File: config.mk
export PLATFORM = asap7
export DESIGN_NAME = alu_arbiter_flat
export DESIGN_NICKNAME = d
export VERILOG_FILES = /design/src/rtl/alu_arbiter_if.sv /design/src/rtl/alu_arbiter.sv /design/src/flat_wrapper.sv
export SDC_FILE = /design/constraint.sdc
export NUM_CORES = 1
export LEC_CHECK = 0
export CORE_AREA = 1 1 7.3 7.5
export CORNER = BC
export CTS_BUF_LIST = BUFx16f_ASAP7_75t_R
export CTS_CLUSTER_DIAMETER = 8
export DETAILED_ROUTE_END_ITERATION = 7
export DIE_AREA = 0 0 8.3 8.5
export DONT_BUFFER_PORTS = 1
export PLACE_DENSITY = 0.77
export SLEW_MARGIN = 0
export SYNTH_ARGS = -nofsm -noshare
export SYNTH_HDL_FRONTEND = slang
export SYNTH_SLANG_ARGS = --single-unit
export TNS_END_PERCENT = 1
File: constraint.sdc
# times in ps, capacitances in fF
create_clock -name clk -period 240 [get_ports clk]
set_clock_uncertainty 20 [all_clocks]
set_input_delay 24 -clock clk [delete_from_list [all_inputs] [get_ports clk]]
set_output_delay 24 -clock clk [all_outputs]
set_load 1 [all_outputs]
File: src/rtl/alu_arbiter_if.sv
// Bundles the two request channels, the ALU operand/result wires and the
// response channel shared between alu_arbiter and its neighbours.
interface alu_arbiter_if #(
    parameter int WIDTH = 6,
    parameter int FXN_W = 3
);
    logic             req0_valid;
    logic             req0_ready;
    logic [WIDTH-1:0] req0_a;
    logic [WIDTH-1:0] req0_b;
    logic [FXN_W-1:0] req0_fxn;

    logic             req1_valid;
    logic             req1_ready;
    logic [WIDTH-1:0] req1_a;
    logic [WIDTH-1:0] req1_b;
    logic [FXN_W-1:0] req1_fxn;

    logic [WIDTH-1:0] alu_a;
    logic [WIDTH-1:0] alu_b;
    logic [FXN_W-1:0] alu_fxn;
    logic [WIDTH-1:0] alu_x;

    logic             rsp_valid;
    logic             rsp_ready;
    logic [WIDTH-1:0] rsp_x;
    logic             rsp_id;
    logic             busy;

    // Requesters, response consumer and the ALU instance.
    modport master (
        output req0_valid, req0_a, req0_b, req0_fxn,
        input  req0_ready,
        output req1_valid, req1_a, req1_b, req1_fxn,
        input  req1_ready,
        input  alu_a, alu_b, alu_fxn,
        output alu_x,
        input  rsp_valid, rsp_x, rsp_id, busy,
        output rsp_ready
    );

    // The arbiter itself.
    modport slave (
        input  req0_valid, req0_a, req0_b, req0_fxn,
        output req0_ready,
        input  req1_valid, req1_a, req1_b, req1_fxn,
        output req1_ready,
        output alu_a, alu_b, alu_fxn,
        input  alu_x,
        output rsp_valid, rsp_x, rsp_id, busy,
        input  rsp_ready
    );
endinterface

File: src/rtl/alu_arbiter.sv
// Round-robin sharing of one combinational ALU between two requesters:
// latch operands, hold them on the ALU for SETTLE cycles, return X with an ID.
module alu_arbiter #(
    parameter int WIDTH  = 6,
    parameter int FXN_W  = 3,
    parameter int SETTLE = 1    // legal range 1..15
) (
    input  logic          clk,
    input  logic          rst_n,
    alu_arbiter_if.slave  bus
);
    typedef enum logic [1:0] {IDLE, EXEC, RESP} state_t;

    localparam logic [3:0] SETTLE_M1 = 4'(SETTLE - 1);

    state_t           r_state;
    logic [WIDTH-1:0] r_op_a;
    logic [WIDTH-1:0] r_op_b;
    logic [FXN_W-1:0] r_op_fxn;
    logic [3:0]       r_cnt;
    logic             r_last_grant;
    logic             r_rsp_valid;
    logic [WIDTH-1:0] r_rsp_x;
    logic             r_rsp_id;
    logic             r_busy;

    logic             w_any_valid;
    logic             w_grant;
    logic             w_idle;
    logic [WIDTH-1:0] w_sel_a;
    logic [WIDTH-1:0] w_sel_b;
    logic [FXN_W-1:0] w_sel_fxn;

    // With both valid the requester that lost last time wins; otherwise the lone one.
    always_comb begin
        w_any_valid = bus.req0_valid | bus.req1_valid;
        if (bus.req0_valid && bus.req1_valid) begin
            w_grant = ~r_last_grant;
        end else begin
            w_grant = bus.req1_valid;
        end
        w_sel_a   = w_grant ? bus.req1_a   : bus.req0_a;
        w_sel_b   = w_grant ? bus.req1_b   : bus.req0_b;
        w_sel_fxn = w_grant ? bus.req1_fxn : bus.req0_fxn;
    end

    assign w_idle         = (r_state == IDLE);
    assign bus.req0_ready = w_idle && bus.req0_valid && !w_grant;
    assign bus.req1_ready = w_idle && bus.req1_valid &&  w_grant;

    assign bus.alu_a     = r_op_a;
    assign bus.alu_b     = r_op_b;
    assign bus.alu_fxn   = r_op_fxn;
    assign bus.rsp_valid = r_rsp_valid;
    assign bus.rsp_x     = r_rsp_x;
    assign bus.rsp_id    = r_rsp_id;
    assign bus.busy      = r_busy;

    always_ff @(posedge clk) begin
        if (!rst_n) begin
            r_state      <= IDLE;
            r_op_a       <= '0;
            r_op_b       <= '0;
            r_op_fxn     <= '0;
            r_cnt        <= '0;
            r_last_grant <= 1'b1;
            r_rsp_valid  <= 1'b0;
            r_rsp_x      <= '0;
            r_rsp_id     <= 1'b0;
            r_busy       <= 1'b0;
        end else begin
            case (r_state)
                IDLE: begin
                    if (w_any_valid) begin
                        r_op_a       <= w_sel_a;
                        r_op_b       <= w_sel_b;
                        r_op_fxn     <= w_sel_fxn;
                        r_last_grant <= w_grant;
                        r_cnt        <= SETTLE_M1;
                        r_busy       <= 1'b1;
                        r_state      <= EXEC;
                    end
                end
                EXEC: begin
                    if (r_cnt != 4'd0) begin
                        r_cnt <= r_cnt - 4'd1;
                    end else begin
                        r_rsp_x     <= bus.alu_x;
                        r_rsp_id    <= r_last_grant;
                        r_rsp_valid <= 1'b1;
                        r_state     <= RESP;
                    end
                end
                RESP: begin
                    if (bus.rsp_ready) begin
                        r_rsp_valid <= 1'b0;
                        r_busy      <= 1'b0;
                        r_state     <= IDLE;
                    end
                end
                default: begin
                    r_state <= IDLE;
                end
            endcase
        end
    end
endmodule

File: src/flat_wrapper.sv
// flat-port wrapper written by rule: the top's interface ports become plain ports
module alu_arbiter_flat 
#(
    parameter int WIDTH  = 6,
    parameter int FXN_W  = 3,
    parameter int SETTLE = 1                        
)
  (clk, rst_n, bus_req0_valid, bus_req0_a, bus_req0_b, bus_req0_fxn, bus_req0_ready, bus_req1_valid, bus_req1_a, bus_req1_b, bus_req1_fxn, bus_req1_ready, bus_alu_a, bus_alu_b, bus_alu_fxn, bus_alu_x, bus_rsp_valid, bus_rsp_x, bus_rsp_id, bus_busy, bus_rsp_ready);
  alu_arbiter_if #(.WIDTH(WIDTH), .FXN_W(FXN_W)) bus_i ();
  input  logic clk;
  input  logic rst_n;
  input wire logic [$bits(bus_i.req0_valid)-1:0] bus_req0_valid;
  input wire logic [$bits(bus_i.req0_a)-1:0] bus_req0_a;
  input wire logic [$bits(bus_i.req0_b)-1:0] bus_req0_b;
  input wire logic [$bits(bus_i.req0_fxn)-1:0] bus_req0_fxn;
  output wire logic [$bits(bus_i.req0_ready)-1:0] bus_req0_ready;
  input wire logic [$bits(bus_i.req1_valid)-1:0] bus_req1_valid;
  input wire logic [$bits(bus_i.req1_a)-1:0] bus_req1_a;
  input wire logic [$bits(bus_i.req1_b)-1:0] bus_req1_b;
  input wire logic [$bits(bus_i.req1_fxn)-1:0] bus_req1_fxn;
  output wire logic [$bits(bus_i.req1_ready)-1:0] bus_req1_ready;
  output wire logic [$bits(bus_i.alu_a)-1:0] bus_alu_a;
  output wire logic [$bits(bus_i.alu_b)-1:0] bus_alu_b;
  output wire logic [$bits(bus_i.alu_fxn)-1:0] bus_alu_fxn;
  input wire logic [$bits(bus_i.alu_x)-1:0] bus_alu_x;
  output wire logic [$bits(bus_i.rsp_valid)-1:0] bus_rsp_valid;
  output wire logic [$bits(bus_i.rsp_x)-1:0] bus_rsp_x;
  output wire logic [$bits(bus_i.rsp_id)-1:0] bus_rsp_id;
  output wire logic [$bits(bus_i.busy)-1:0] bus_busy;
  input wire logic [$bits(bus_i.rsp_ready)-1:0] bus_rsp_ready;
  assign bus_i.req0_valid = bus_req0_valid;
  assign bus_i.req0_a = bus_req0_a;
  assign bus_i.req0_b = bus_req0_b;
  assign bus_i.req0_fxn = bus_req0_fxn;
  assign bus_req0_ready = bus_i.req0_ready;
  assign bus_i.req1_valid = bus_req1_valid;
  assign bus_i.req1_a = bus_req1_a;
  assign bus_i.req1_b = bus_req1_b;
  assign bus_i.req1_fxn = bus_req1_fxn;
  assign bus_req1_ready = bus_i.req1_ready;
  assign bus_alu_a = bus_i.alu_a;
  assign bus_alu_b = bus_i.alu_b;
  assign bus_alu_fxn = bus_i.alu_fxn;
  assign bus_i.alu_x = bus_alu_x;
  assign bus_rsp_valid = bus_i.rsp_valid;
  assign bus_rsp_x = bus_i.rsp_x;
  assign bus_rsp_id = bus_i.rsp_id;
  assign bus_busy = bus_i.busy;
  assign bus_i.rsp_ready = bus_rsp_ready;
  alu_arbiter #(.WIDTH(WIDTH), .FXN_W(FXN_W), .SETTLE(SETTLE)) u_core (.clk(clk), .rst_n(rst_n), .bus(bus_i));
endmodule
==> flow_metrics.tcl, run 1 <==
set metrics [dict create \
    yosys.area_share.adder 0 \
    cts_setup_buffers 0 \
    start_util 0.588 \
    crit_arrival_ps 199 \
    outcome "finished clean" \
    synth-simple-area-share 0.174 \
    place_ws_ps 46.3 \
    cts.sinks 31 \
    min_period_ps 199 \
    seq_area_um2 9.04 \
    cts_hold_buf 31 \
    setup_slack_ps 41.2 \
    syn_to_final_growth_pct 18.9 \
    power.density_mw_per_mm2 26700 \
    place.gp.congestion 0.514 \
    worst_pin_slew_ps 91.8 \
    slew_viol_final 0 \
    clk_path_buf_depth 2 \
    io_buffers 0 \
    start_kind "register" \
    cts.clk_slew.worst_paths_ps 7 \
    max_freq_ghz 5.03 \
    cpPeakStageDelay_ps 52 \
    cts-root-buf "BUFx16f" \
    drc_errors 0 \
    crit_fanout 16 \
    path_cells "NAND2x2 > OR5x1 > BUFx3 > NAND2x1 > OA211x2 > BUFx2" \
    cp_data_required_time_ps 241 \
    ys_seq_area_frac 0.395 \
    synth_area_um2 22.9 \
    via_per_inst 6.60 \
    synth_seq_cells 31 \
    drv_cap 0 \
    crit_path_end_kind "register" \
    ys_types 24 \
    rows 23 \
    grt_max_degree 32 \
    grt_pass1_vias 1711 \
    die_area_um2 70.6 \
    cts_max_level 2 \
    synth_comb_area_leader "compound AO/OA/AOI/OAI gates" \
    grtUsageTotal 0.0842 \
    critical-path-slowest-cell "DFFHQNx1" \
    max-slew-margin-rel 0.713 \
    core_area_um2 38.9 \
    drtPass1Iterations 4 \
    synthXorXnorAreaFrac 0.0140 \
    cts_resized 0 \
    routed_wl_um 461 \
    post-route-period-util 0.828 \
    avgSynthCellArea_um2 0.124 \
    hold_class "in -> reg" \
    setup_viol 0 \
    grt_overflow 0 \
    hold_violations 0 \
    critPathBufInv 2 \
    syn-instance-count 185 \
    critPathTopFamily "simple AND/OR/NAND/NOR gates" \
    multi_input_area_um2 11.0 \
    fin_setup_tns_ps 0 \
    drt_iter0_drc 45 \
    routedWlPerCell_um 1.77 \
    die_height_um 8.50 \
    dr_total_vias 1717 \
    yosysWarningCount 1 \
    p_leak_nw 16.7 \
    vdd_drop_max_mv 7.36 \
    clk-insertion-delay-late_ps 31 \
    num-fill-cells 198 \
    rsz0062_at_grt "false" \
    crit_type "reg -> reg" \
    drive_above_1_share 0.421 \
    ant_nets 0 \
    synthesis.nets 226 \
    num-nets-final 255 \
    cts_buffers 5 \
    die-width_um 8.30 \
    num_antenna_cells 0 \
    cts_tree "done" \
    grt_pass1_wl_um 722 \
    synth_compound_area_frac 0.293 \
    ios 67 \
    dp_hpwl_um 318 \
]
layout make-up:
type,instances,share of cell area
Multi-Input combinational cell,107,0.405
Sequential cell,31,0.332
Timing Repair Buffer,35,0.0959
Clock buffer,5,0.0589
Inverter,34,0.0547
Tap cell,46,0.0493
Clock inverter,2,0.00429
worst register-to-register path: cells and delay by family (launching register included):
family / cells / stage delay (ps)
flip-flops: 1 / 52
AO/OA/AOI/OAI: 1 / 20
buffers and inverters: 2 / 37
AND/OR/NAND/NOR: 3 / 60
routing by layer:
layer	GRT usage	wire length [um]	vias up
M1	-	-	685
M2	0.139	147	872
M3	0.160	205	120
M4	0.0661	69	40
M5	0.0545	38	0
M6	0	0	0
M7	0	0	-
path summary, 6_finish.rpt:
| path | from | to | slack (ps) | cells after the start |
|---|---|---|---|---|
| setup reg to reg | u_core.r_cnt[0]$_SDFFE_PN0P_ | u_core.bus.rsp_x[1]$_SDFFE_PN0P_ | 41 | 6 |
| hold reg to reg | u_core.bus.busy$_SDFFE_PN0P_ | u_core.bus.busy$_SDFFE_PN0P_ | 30 | 2 |
| setup / recovery | u_core.r_cnt[0]$_SDFFE_PN0P_ | u_core.bus.rsp_x[1]$_SDFFE_PN0P_ | 41 | 6 |
| hold / removal | bus_req0_valid | u_core.r_last_grant$_SDFFE_PN1P_ | 2 | 2 |
Yosys cell counts, drive strengths merged:
library cell | number | share of area
AND4 | 5 | 0.023
OR5 | 1 | 0.0051
AND3 | 5 | 0.019
OA211 | 37 | 0.19
INV | 34 | 0.065
AO221 | 1 | 0.0064
AO21 | 18 | 0.069
DFFHQN | 31 | 0.40
OR3 | 2 | 0.0096
NAND2 | 24 | 0.094
XNOR2 | 2 | 0.014
AOI21 | 1 | 0.0051
AND2 | 4 | 0.015
NOR2 | 2 | 0.0076
OAI21 | 3 | 0.015
BUF | 13 | 0.059
OA21 | 2 | 0.0089
power by group:
group          leakage [nW]  internal (W)  switching [W]
registers              4.98      0.000247      0.0000239
clock network          1.70      0.000192      0.0000851
logic                  10.1     0.0000925      0.0000871
registers in the layout (all words and copies together) (netlist names):
name                  count
u_core.bus.alu_a          6
u_core.bus.alu_b          6
u_core.bus.rsp_x          6
u_core.r_cnt              4
u_core.bus.alu_fxn        3
u_core.r_state            2
u_core.bus.busy           1
u_core.bus.rsp_id         1
u_core.bus.rsp_valid      1
u_core.r_last_grant       1
through the flow:
step                cell area (um2)  std cells  power [W]  hold WS, ps   util
floorplan                      22.9        185   0.000437         11.3      -
global placement               23.2        222   0.000433         7.38  0.597
detailed placement             23.2        222   0.000436         7.67  0.597
CTS                            27.2        260   0.000731        0.680  0.699
global route                   27.2        260   0.000746         1.67  0.699
finish                         27.2        260   0.000727         1.56  0.699
cell usage in the layout, fill, tap and decap left out, drive strengths merged:
master / netlist / layout
XNOR2: 2 / 2
NAND2: 24 / 24
AND4: 5 / 5
OA21: 2 / 2
NOR2: 2 / 2
AND3: 5 / 5
INV: 34 / 36
AOI21: 1 / 1
OA211: 37 / 37
OAI21: 3 / 3
DFFHQN: 31 / 31
AND2: 4 / 4
OR5: 1 / 1
OR3: 2 / 2
AO21: 18 / 18
AO221: 1 / 1
BUF: 13 / 40
cell families (layout without fill, tap and decap cells):
| logic type | count (synthesis) | in the layout |
|---|---|---|
| xor gates and xnor gates | 2 | 2 |
| AOI/OAI and AO/OA | 62 | 62 |
| DFF | 31 | 31 |
| and+or+nand+nor | 43 | 43 |
| buffers and inverters | 47 | 76 |
(Power assumes the default switching activity.)
==> run 2, diff against run 1 <==
- clock period: 240 -> 196 ps (I/O delays scaled with it)
==> run 2 against run 1 <==
Against the previous run:
- non-clock buffer count up 4
- die area unchanged
- power is 30% higher
- clock-buffer cell count is 1 higher
- first-iteration DRC count is 11% lower
- combinational power grew 23%
- sequential cell count is the same
- cell area grew 2.5%
- cell count is 1.9% higher
- sequential power grew 22%
- register-to-register slack worse by 27 ps
- clock power is 41% higher
- critical endpoint is now bus_req1_ready
- largest cell class unchanged
==> flow_metrics.tcl, run 2 (synthesis results as in run 1) <==
set metrics [dict create \
    crit_type "reg -> out" \
    fin_setup_tns_ps 0 \
    hold_violations 0 \
    grt_pass1_wl_um 755 \
    cts_resized 0 \
    grtUsageTotal 0.0872 \
    drive_above_1_share 0.429 \
    drt_iter0_drc 40 \
    wl_m3_um 199 \
    die_area_um2 70.6 \
    num_antenna_cells 0 \
    start_kind "register" \
    grt_overflow 0 \
    cts.clk_slew.worst_paths_ps 8 \
    cts_max_level 2 \
    routedWlPerCell_um 1.74 \
    setup_viol 0 \
    crit_path_end_kind "output port" \
    wl_m4_um 70 \
    r2r-end "u_core.bus.rsp_x[0]$_SDFFE_PN0P_" \
    num-fill-cells 197 \
    layout_commonest_cell "OA211x2" \
    die_height_um 8.50 \
    grt_max_degree 32 \
    cts_tree "done" \
    power.density_mw_per_mm2 33800 \
    worst_pin_slew_ps 89.0 \
    drtPass1Iterations 2 \
    rr_worst_depth 5 \
    post-route-period-util 0.971 \
    crit_fanout 17 \
    via_per_inst 6.67 \
    hold_ws_ps 1.36 \
    clk_path_buf_depth 2 \
    die-width_um 8.30 \
    outcome "finished clean" \
    routed_wl_um 462 \
    cts-root-buf "BUFx16f" \
    final_cell_mix "37 x OA211x2, 35 x INVx1, 33 x BUFx2" \
    start_util 0.588 \
    rows 23 \
    hold_class "in -> reg" \
    crit_arrival_ps 151 \
    crit_end "bus_req1_ready" \
    core_area_um2 38.9 \
    max_freq_ghz 5.25 \
    reg2reg_from "u_core.r_cnt[1]$_SDFFE_PN0P_" \
    ios 67 \
    dp_hpwl_um 319 \
    clk-insertion-delay-late_ps 31 \
    max-slew-margin-rel 0.722 \
    drv_cap 0 \
    cts.sinks 31 \
    syn_to_final_growth_pct 21.9 \
    cts_buffers 5 \
    min_period_ps 190 \
    regToRegSetupSlack_ps 14 \
    m2Wirelength_um 152 \
    dr_total_vias 1767 \
    p_leak_nw 17.4 \
    cp-startpoint "u_core.r_last_grant$_SDFFE_PN1P_" \
    rsz0062_at_grt "false" \
    cts_setup_buffers 0 \
    io_buffers 0 \
    vdd_drop_max_mv 10.8 \
    drc_errors 0 \
    place.gp.congestion 0.514 \
    cp_data_required_time_ps 156 \
    grt_pass1_vias 1775 \
    num-nets-final 259 \
    ant_nets 0 \
    slew_viol_final 0 \
]
[run 2: cell count changes in the layout (fill, tap and decap cells not counted), sizes merged]
cell	previous run	this run
BUF	40	45
[run 2: worst max-delay path, stage by stage (launching register included)]
cell,delay (ps)
DFFHQNx1,39
OAI21x1,43
INVx1,16
AND2x2,20
[run 2: stage by stage]
step	worst slack [ps]	instance area, um2	std cells	total power (W)	util
final	5.65	27.9	265	0.000942	0.717
after global routing	1.10	27.9	265	0.000967	0.717
after CTS	4.27	27.8	264	0.000946	0.715
after detailed placement	11.0	23.5	224	0.000538	0.603
after global placement	14.1	23.5	224	0.000534	0.603
after floorplan	8.99	22.9	185	0.000535	-
[run 2: routing by layer]
layer,up-vias,global-route usage,part of all wire
M7,-,0,0
M4,39,0.0625,0.15
M2,901,0.158,0.33
M3,133,0.158,0.43
M6,0,0,0
M5,0,0.0577,0.084
M1,694,-,-
[run 2: cell type report]
type / count / area, um2 / share of cell area
inverters: 34 / 1.49 / 0.0533
flip-flops and latches: 31 / 9.04 / 0.324
repair buffers: 39 / 2.99 / 0.107
multi-input cells: 107 / 11.0 / 0.395
well taps: 46 / 1.34 / 0.0481
clock buffers: 6 / 1.92 / 0.0690
clock inverters: 2 / 0.102 / 0.00366
[run 2: worst min-delay path by stage]
| stage | end | depth (start not counted) | slack, ps | startpoint |
|---|---|---|---|---|
| after floorplan | u_core.r_state[1]$_SDFFE_PN0P_ | 2 | 7 | rst_n |
| after global placement | u_core.r_cnt[3]$_SDFFE_PN0P_ | 1 | 3 | rst_n |
| after detailed placement | u_core.r_cnt[3]$_SDFFE_PN0P_ | 1 | 3 | rst_n |
| after CTS | u_core.bus.rsp_x[2]$_SDFFE_PN0P_ | 3 | 0.9 | bus_alu_x[2] |
| after global routing | u_core.bus.rsp_x[5]$_SDFFE_PN0P_ | 3 | 0.2 | bus_alu_x[5] |
| final | u_core.bus.rsp_x[0]$_SDFFE_PN0P_ | 3 | 1 | bus_alu_x[0] |
[run 2: power breakdown]
| group | total (W) | leakage, nW | switching, W | internal (W) |
|---|---|---|---|---|
| sequential | 0.000330 | 4.98 | 0.0000285 | 0.000302 |
| combinational | 0.000221 | 10.4 | 0.000108 | 0.000113 |
| clock | 0.000391 | 2.01 | 0.000111 | 0.000280 |
[run 2: what timing repair did]
action | in CTS | in global routing
hold buffers | 32 | 1
endpoints found under the hold margin | 31 | 1
setup endpoints to repair | 0 | 1
